## config.mk

```make
export PLATFORM = ihp-sg13g2
export DESIGN_NAME = flash_insn_fetch
export DESIGN_NICKNAME = d
export VERILOG_FILES = /design/src/rtl/flash_pkg.sv /design/src/rtl/flash_word_cache.sv /design/src/rtl/flash_insn_fetch.sv
export SDC_FILE = /design/constraint.sdc
export NUM_CORES = 1
export LEC_CHECK = 0
export BUFFER_PORTS_ARGS = -buffer_cell sg13g2_buf_2
export CAP_MARGIN = 20
export CORE_MARGIN = 22
export CORE_UTILIZATION = 55
export CTS_CLUSTER_SIZE = 6
export DETAILED_ROUTE_END_ITERATION = 16
export PLACE_DENSITY = 0.94
export RECOVER_POWER = 50
export SYNTH_ARGS = -nofsm -noshare
export SYNTH_HDL_FRONTEND = slang
export SYNTH_SLANG_ARGS = --single-unit
```

## constraint.sdc

```tcl
create_clock -name CLOCK_50 -period 2.29 [get_ports CLOCK_50]
set_input_delay 0.1145 -clock CLOCK_50 [delete_from_list [all_inputs] [get_ports CLOCK_50]]
set_output_delay 0.1145 -clock CLOCK_50 [all_outputs]
set_load 0.01 [all_outputs]
```

## src/rtl/flash_pkg.sv

```systemverilog
// Shared types and constants for the Gigatron flash instruction fetch engine.
package flash_pkg;

  // Fetch engine states, exported on the debug port of flash_insn_fetch.
  typedef enum logic [1:0] {
    IDLE  = 2'd0,
    RD_LO = 2'd1,
    RD_HI = 2'd2,
    DONE  = 2'd3
  } fetch_state_e;

  localparam int FLASH_ADDR_W        = 22;
  localparam int ROM_ADDR_W          = 16;
  // Upper flash address bits that select the 128 KiB ROM window.
  localparam int BASE_W              = FLASH_ADDR_W - ROM_ADDR_W - 1;
  // CLOCK_50 cycles per byte access: tACC / 20 ns, rounded up.
  localparam int DEFAULT_WAIT_CYCLES = 4;
  // Wide enough for the full 1..15 wait range.
  localparam int CNT_W               = 4;

endpackage

```

## src/rtl/flash_word_cache.sv

```systemverilog
// Single-entry last-word cache: remembers the most recent instruction word
// fetched from flash, keyed by its 16-bit ROM word address.
module flash_word_cache
  import flash_pkg::*;
(
  input  logic                  clk,
  input  logic                  clear,
  input  logic [ROM_ADDR_W-1:0] lookup_addr,
  output logic                  hit,
  output logic [15:0]           hit_data,
  input  logic                  fill_en,
  input  logic [ROM_ADDR_W-1:0] fill_addr,
  input  logic [15:0]           fill_data
);

  logic                  valid_q, valid_d;
  logic [ROM_ADDR_W-1:0] tag_q, tag_d;
  logic [15:0]           data_q, data_d;

  assign hit      = valid_q && (tag_q == lookup_addr);
  assign hit_data = data_q;

  // A completed flash fetch replaces the single entry.
  always_comb begin
    valid_d = valid_q;
    tag_d   = tag_q;
    data_d  = data_q;
    if (fill_en) begin
      valid_d = 1'b1;
      tag_d   = fill_addr;
      data_d  = fill_data;
    end
  end

  // Entry registers; clear invalidates so no word survives a reset.
  always_ff @(posedge clk) begin
    if (clear) begin
      valid_q <= 1'b0;
      tag_q   <= '0;
      data_q  <= '0;
    end else begin
      valid_q <= valid_d;
      tag_q   <= tag_d;
      data_q  <= data_d;
    end
  end

endmodule

```

## src/rtl/flash_insn_fetch.sv

```systemverilog
// Self-timed fetch of one 16-bit Gigatron instruction from the 8-bit parallel
// flash: low byte at the even byte address, then high byte at the odd one.
// Each byte is held on FL_ADDR for WAIT_CYCLES edges before FL_DQ is captured.
// Optional macro FETCH_CACHE_EN adds a single-entry last-word cache that lets a
// repeated request for the same word complete without touching the flash.
//
// Handshake (level): the sequencer raises req and holds it (romaddr sampled
// only on the accepting edge) until insn_rdy; insn is valid while insn_rdy is
// high; the sequencer then drops req, and the following edge clears insn_rdy.
// req must be low for at least one edge between fetches.
module flash_insn_fetch
  import flash_pkg::*;
#(
  parameter int unsigned         WAIT_CYCLES = DEFAULT_WAIT_CYCLES,
  parameter logic [BASE_W-1:0]   FLASH_BASE  = 5'h00
) (
  input  logic                    CLOCK_50,
  input  logic                    reset,
  input  logic                    req,
  input  logic [ROM_ADDR_W-1:0]   romaddr,
  output logic [15:0]             insn,
  output logic                    insn_rdy,
  output logic                    busy,
  output logic [FLASH_ADDR_W-1:0] FL_ADDR,
  input  logic [7:0]              FL_DQ,
  output fetch_state_e            dbg_state
);

  // Counter reload: capture happens on the edge where the count reaches zero.
  localparam logic [CNT_W-1:0] WAIT_LOAD = CNT_W'(WAIT_CYCLES - 1);

  fetch_state_e            state_q, state_d;
  logic [CNT_W-1:0]        cnt_q, cnt_d;
  logic [15:0]             insn_q, insn_d;
  logic                    rdy_q, rdy_d;
  logic                    busy_q, busy_d;
  logic [FLASH_ADDR_W-1:0] fl_addr_q, fl_addr_d;

  logic                    cache_hit;
  logic [15:0]             cache_data;

`ifdef FETCH_CACHE_EN
  logic        fill_en;
  logic [15:0] fill_data;

  // The word is complete on the edge that captures the high byte.
  assign fill_en   = (state_q == RD_HI) && (cnt_q == '0);
  assign fill_data = {FL_DQ, insn_q[7:0]};

  flash_word_cache u_cache (
    .clk         (CLOCK_50),
    .clear       (reset),
    .lookup_addr (romaddr),
    .hit         (cache_hit),
    .hit_data    (cache_data),
    .fill_en     (fill_en),
    .fill_addr   (fl_addr_q[ROM_ADDR_W:1]),
    .fill_data   (fill_data)
  );
`else
  assign cache_hit  = 1'b0;
  assign cache_data = '0;
`endif

  // Next-state and next-output logic for the fetch sequence.
  always_comb begin
    state_d   = state_q;
    cnt_d     = cnt_q;
    insn_d    = insn_q;
    rdy_d     = rdy_q;
    busy_d    = busy_q;
    fl_addr_d = fl_addr_q;
    unique case (state_q)
      IDLE: begin
        if (req) begin
          if (cache_hit) begin
            insn_d  = cache_data;
            rdy_d   = 1'b1;
            state_d = DONE;
          end else begin
            fl_addr_d = {FLASH_BASE, romaddr, 1'b0};
            cnt_d     = WAIT_LOAD;
            busy_d    = 1'b1;
            state_d   = RD_LO;
          end
        end
      end
      RD_LO: begin
        if (cnt_q == '0) begin
          insn_d[7:0]  = FL_DQ;
          fl_addr_d[0] = 1'b1;
          cnt_d        = WAIT_LOAD;
          state_d      = RD_HI;
        end else begin
          cnt_d = cnt_q - CNT_W'(1);
        end
      end
      RD_HI: begin
        if (cnt_q == '0) begin
          insn_d[15:8] = FL_DQ;
          rdy_d        = 1'b1;
          busy_d       = 1'b0;
          state_d      = DONE;
        end else begin
          cnt_d = cnt_q - CNT_W'(1);
        end
      end
      DONE: begin
        // Holding req keeps the word presented; no new fetch until req drops.
        if (!req) begin
          rdy_d   = 1'b0;
          state_d = IDLE;
        end
      end
      default: state_d = IDLE;
    endcase
  end

  // State and registered outputs; reset abandons any access in flight.
  always_ff @(posedge CLOCK_50) begin
    if (reset) begin
      state_q   <= IDLE;
      cnt_q     <= '0;
      insn_q    <= '0;
      rdy_q     <= 1'b0;
      busy_q    <= 1'b0;
      fl_addr_q <= '0;
    end else begin
      state_q   <= state_d;
      cnt_q     <= cnt_d;
      insn_q    <= insn_d;
      rdy_q     <= rdy_d;
      busy_q    <= busy_d;
      fl_addr_q <= fl_addr_d;
    end
  end

  assign insn      = insn_q;
  assign insn_rdy  = rdy_q;
  assign busy      = busy_q;
  assign FL_ADDR   = fl_addr_q;
  assign dbg_state = state_q;

endmodule
```

# Word-level counts from Yosys, hierarchy flattened
# Index checks and enable logic that the tools add are counted.
[word_totals]
reg_bits = 41
output_inout_bits = 42
elab_cells = 48
input_bits = 27
[op_classes]
n_reduce_logical = 14
n_addsub = 1
n_mux = 17
eq_ne = 8
[op_table]
columns = ["op", "n"]
rows = [
  ["2-to-1 mux 4 bit", 3],
  ["one-hot mux 4 bit (3 select lines)", 1],
  ["AND reduction 3 bit", 4],
  ["inequality test 2 bit, second input constant", 5],
  ["2-to-1 mux 2 bit", 4],
  ["one-hot mux 2 bit (4 select lines)", 1],
  ["one-hot mux 1 bit (2 select lines)", 3],
  ["AND reduction 2 bit", 3],
  ["nonzero test 2 bit", 3],
  ["2-to-1 mux 1 bit", 5],
  ["equality test 2 bit, second input constant", 2],
  ["zero test 4 bit", 1],
  ["AND reduction 4 bit", 1],
  ["subtractor 4 x 1 -> 4 bit, second input constant", 1],
  ["nonzero test 3 bit", 1],
  ["equality test 2 x 1 -> 1 bit, second input constant", 1],
  ["zero test 2 bit", 1],
]

# Depth between registers and ports, before layout
[depth]
word_depth = 3
ltp_mapped = 6
mapped_depth_nobuf = 4

# Worst setup path after synthesis
# No wires, ideal clock.
[synth_path]
path_type = "flip-flop to flip-flop"
from = "register cnt_q[0]"
to = "register insn_q[0] (netlist: insn[0])"
arrival_ps = 792
period_less_slack_ps = 921
path_stages_with_launch = 7
required_time_ps = 2161
setup_ps = 129
n_path_buf = 2
path_slack_ps = 1369
path_cell_list = "dfrbpq_1 -> buf_8 -> or4_1 -> or2_1 -> buf_4 -> nand2_2 -> a21oi_2"
[synth_between]
elab_chain_cells = 2
[synth_lines]
columns = ["item", "line_no", "source"]
rows = [
  ["start, declared", "flash_insn_fetch.sv:33", "logic [CNT_W-1:0] cnt_q, cnt_d;"],
  ["start signal, assigned", "flash_insn_fetch.sv:130", "cnt_q <= cnt_d;"],
  ["zero test 4 bit", "flash_insn_fetch.sv:89", "if (cnt_q == '0) begin"],
  ["AND reduction 2 bit (no line)", "n/a", ""],
  ["end signal, assigned", "flash_insn_fetch.sv:131", "insn_q <= insn_d;"],
  ["end, declared", "flash_insn_fetch.sv:34", "logic [15:0] insn_q, insn_d;"],
]
# Every way passes these cells.
# A chain may end at the register's enable or synchronous reset.

# Final worst setup path
[layout_path]
from = "register state_q[1] (netlist: dbg_state[1])"
to = "register fl_addr_q[9] (netlist: FL_ADDR[9])"
[layout_between]
elab_chain_cells = 2
[layout_lines]
columns = ["item", "line_no", "source"]
rows = [
  ["start, declared", "flash_insn_fetch.sv:32", "fetch_state_e state_q, state_d;"],
  ["start signal, assigned", "flash_insn_fetch.sv:129", "state_q <= state_d;"],
  ["zero test 2 bit", "flash_insn_fetch.sv:73", "unique case (state_q)"],
  ["AND reduction 2 bit (no line)", "n/a", ""],
  ["end signal, assigned", "flash_insn_fetch.sv:134", "fl_addr_q <= fl_addr_d;"],
  ["end, declared", "flash_insn_fetch.sv:37", "logic [FLASH_ADDR_W-1:0] fl_addr_q, fl_addr_d;"],
]
# Every way passes these cells.

==> run_results.csv <==
group,metric,value,unit
route,drt_first_pass_iters,4,
placed_design,io_buffers,63,
placed_design,placedInstanceArea,0.00436,mm²
floorplanning,nWellTaps,0,
yosys,syn_avg_cell_area,17.0,µm²
critical_path,reg2reg_from,"dbg_state[1]",
cells_and_area,final_util,0.739,
sta,fin_hold_ws,55.4,ps
placed_design,hpwl,6070,µm
route,drt-initial-drc-count,173,
sta,rsz0062_at_grt,"false",
yosys,yosys.area.top_type_share,0.570,
floorplanning,rows,20,
route,finalWirelength,7380,µm
yosys,syn_area,0.00352,mm²
critical_path,ff2ff_setup_slack,960,ps
critical_path,cpMostUsedCell,"buf_1",
sta,drv_fanout,0,
route,post_drt_wl_per_cell,22.4,µm
route,via_per_inst,5.06,
cells_and_area,syn_to_final_growth,26.4,%
clocking,clk_transition_reported_paths,50,ps
clocking,clk_latency,230,ps
sta,setup_violations,0,
worst_hold_path,worstHoldPathType,"input port to flip-flop",
sta,slew_headroom,0.847,
clocking,post-cts-setup-buffers,0,
power_and_ir_drop,total_power,1.65,mW
clocking,cts_buffers,9,
global_route,grt-ovfl-total,0,
floorplanning,die_x,124,µm
cells_and_area,finalNetCount,351,
route,post-route-drc-count,0,
yosys,syn-instance-count,207,
critical_path,end_kind,"flip-flop",
sta,finalSetupTns,0,ps
clocking,clock_path_buffers,2,
sta,worst_pin_slew,383,ps
floorplanning,die_h,124,µm
floorplanning,start_util,0.585,
floorplanning,pin_count,69,
yosys,yosysSeqAreaShare,0.570,
power_and_ir_drop,p_leak,116,nW
placed_design,place_ws,990,ps
yosys,yosys.area.top_type,"dfrbpq_1",
route,metal4_wirelength,133,µm
sta,finClkSkew,9.57,ps
critical_path,cpPeakStageDelay,200,ps
clocking,clock_sinks,41,
yosys,synth_area_leaders,"dfrbpq_1, nand2_1, a21oi_1, a21oi_2, nand2_2",
clocking,cts_hold_buf,0,
critical_path,slowest_stage,"dfrbpq_1",
critical_path,crit_fanout,7,
placed_design,place_inst,313,
yosys,ys_types,29,
route,antenna_left,0,
critical_path,worst_ep_arrival_time,1420,ps
sta,maxSlewViolCount,0,
global_route,grt_pass1_vias,1729,
route,vias,1664,
cells_and_area,n_antenna_cell,0,
sta,hold_viol,0,
floorplanning,core-area,0.00602,mm²
cells_and_area,instances_no_fill,329,
sta,post-route-period-util,0.581,
critical_path,required,2380,ps
worst_hold_path,min-delay-start,"romaddr[10]",
yosys,synth.most_common_cell,"nand2_1",
cells_and_area,fin_area,0.00445,mm²
yosys,ys_ff_latch,41,
critical_path,cp_cell_sequence,"buf_1 > inv_1 > and2_1 > buf_1 > buf_1 > nand2_1 > a21oi_1",
critical_path,startpoint,"dbg_state[1]",
clocking,cts_htree_levels,3,
global_route,grtUsageTotal,0.0680,
clocking,clockRootBuffer,"buf_4",
route,metal2_length,4190,µm
outcome,outcome,"finished clean",
sta,post-route-min-period,1330,ps
yosys,ys_warn_count,1,
yosys,yosys-top-cells-count,"nand2_1, dfrbpq_1, a21oi_1",
clocking,cts-resized-gates,0,
global_route,antenna_found_initial,0,
power_and_ir_drop,ir_worst_vdd,3.54,mV
sta,max_freq,752,MHz
global_route,grt_pass1_wl,11300,µm
placed_design,gp_congestion,0.519,
run,maxCapViolCount,0,
cells_and_area,layout-drive-gt1-share,0.164,
clocking,cts_tree,"built",
critical_path,critPathKind,"flip-flop to flip-flop",
global_route,grt_max_degree,9,
sta,setup_ws,959,ps
yosys,synth-main-ff-cell,"dfrbpq_1",
critical_path,start_kind,"flip-flop",
route,dr_wl_metal3,3030,µm
power_and_ir_drop,pwr_density_cell,371,mW/mm²
floorplanning,dieArea,0.0154,mm²
==> registers in the layout, indices dropped and copies added (netlist names) <==
register   flops
cnt_q          4
insn_rdy       1
dbg_state      2
FL_ADDR       17
busy           1
insn          16
==> area by class of cell <==
cell class              instances  area, µm²
fillers                       300       1570
flip-flops and latches         41       2010
clock inverters                 7       38.1
repair buffers                 79        621
inverters                       3       16.3
multi-input cells             144       1300
tie cells                      46        334
clock buffers                   9        131
==> logic make-up (layout without fill, tap and decap cells) <==
group	count (synthesis)	in the layout	share of synthesized area
compound gates	50	50	0.146
buf+inv	20	98	0.0526
simple gates	93	93	0.223
other cells	2	46	0.00412
xor+xnor	1	1	0.00412
flops	41	41	0.570
==> critical path, delay by kind of cell (launching register included) <==
kind,cells,cell delay (ps)
buffers and inverters,4,630
AND/OR/NAND/NOR,2,270
flip-flops,1,200
AO/OA/AOI/OAI,1,90
==> power breakdown <==
group | internal [mW] | switching [mW] | total (mW)
Combinational | 0.0955 | 0.153 | 0.249
Clock | 0.154 | 0.170 | 0.324
Sequential | 1.05 | 0.0284 | 1.08
Total | 1.30 | 0.352 | 1.65
==> routing by layer <==
metal / vias up / share of wire / global-route usage
Metal5: - / 0.0034 / 0
Metal4: 2 / 0.018 / 0
Metal3: 38 / 0.41 / 0.0980
Metal2: 718 / 0.57 / 0.185
Metal1: 906 / - / -
==> final timing paths <==
| check | endpoint | cells past startpoint |
|---|---|---|
| worst max-delay path | FL_ADDR[9] | 7 |
| worst min-delay path | FL_ADDR[11] | 3 |
| worst max register to register | FL_ADDR[9] | 7 |
| worst min register to register | FL_ADDR[5] | 2 |
==> layout by cell type (no fill, tap or decap), types with 5 or more instances in the layout <==
master    Yosys  final
nand2_1      58     58
buf_1        11     53
dfrbpq_1     41     41
tiehi         1     41
a21oi_1      32     32
buf_2         3     26
nand2_2      10     10
inv_1         3     10
buf_4         1      9
a21oi_2       8      8
o21ai_1       6      6
nor2_1        5      5
tielo         1      5
Note: power is estimated with default switching activity, not from simulation.
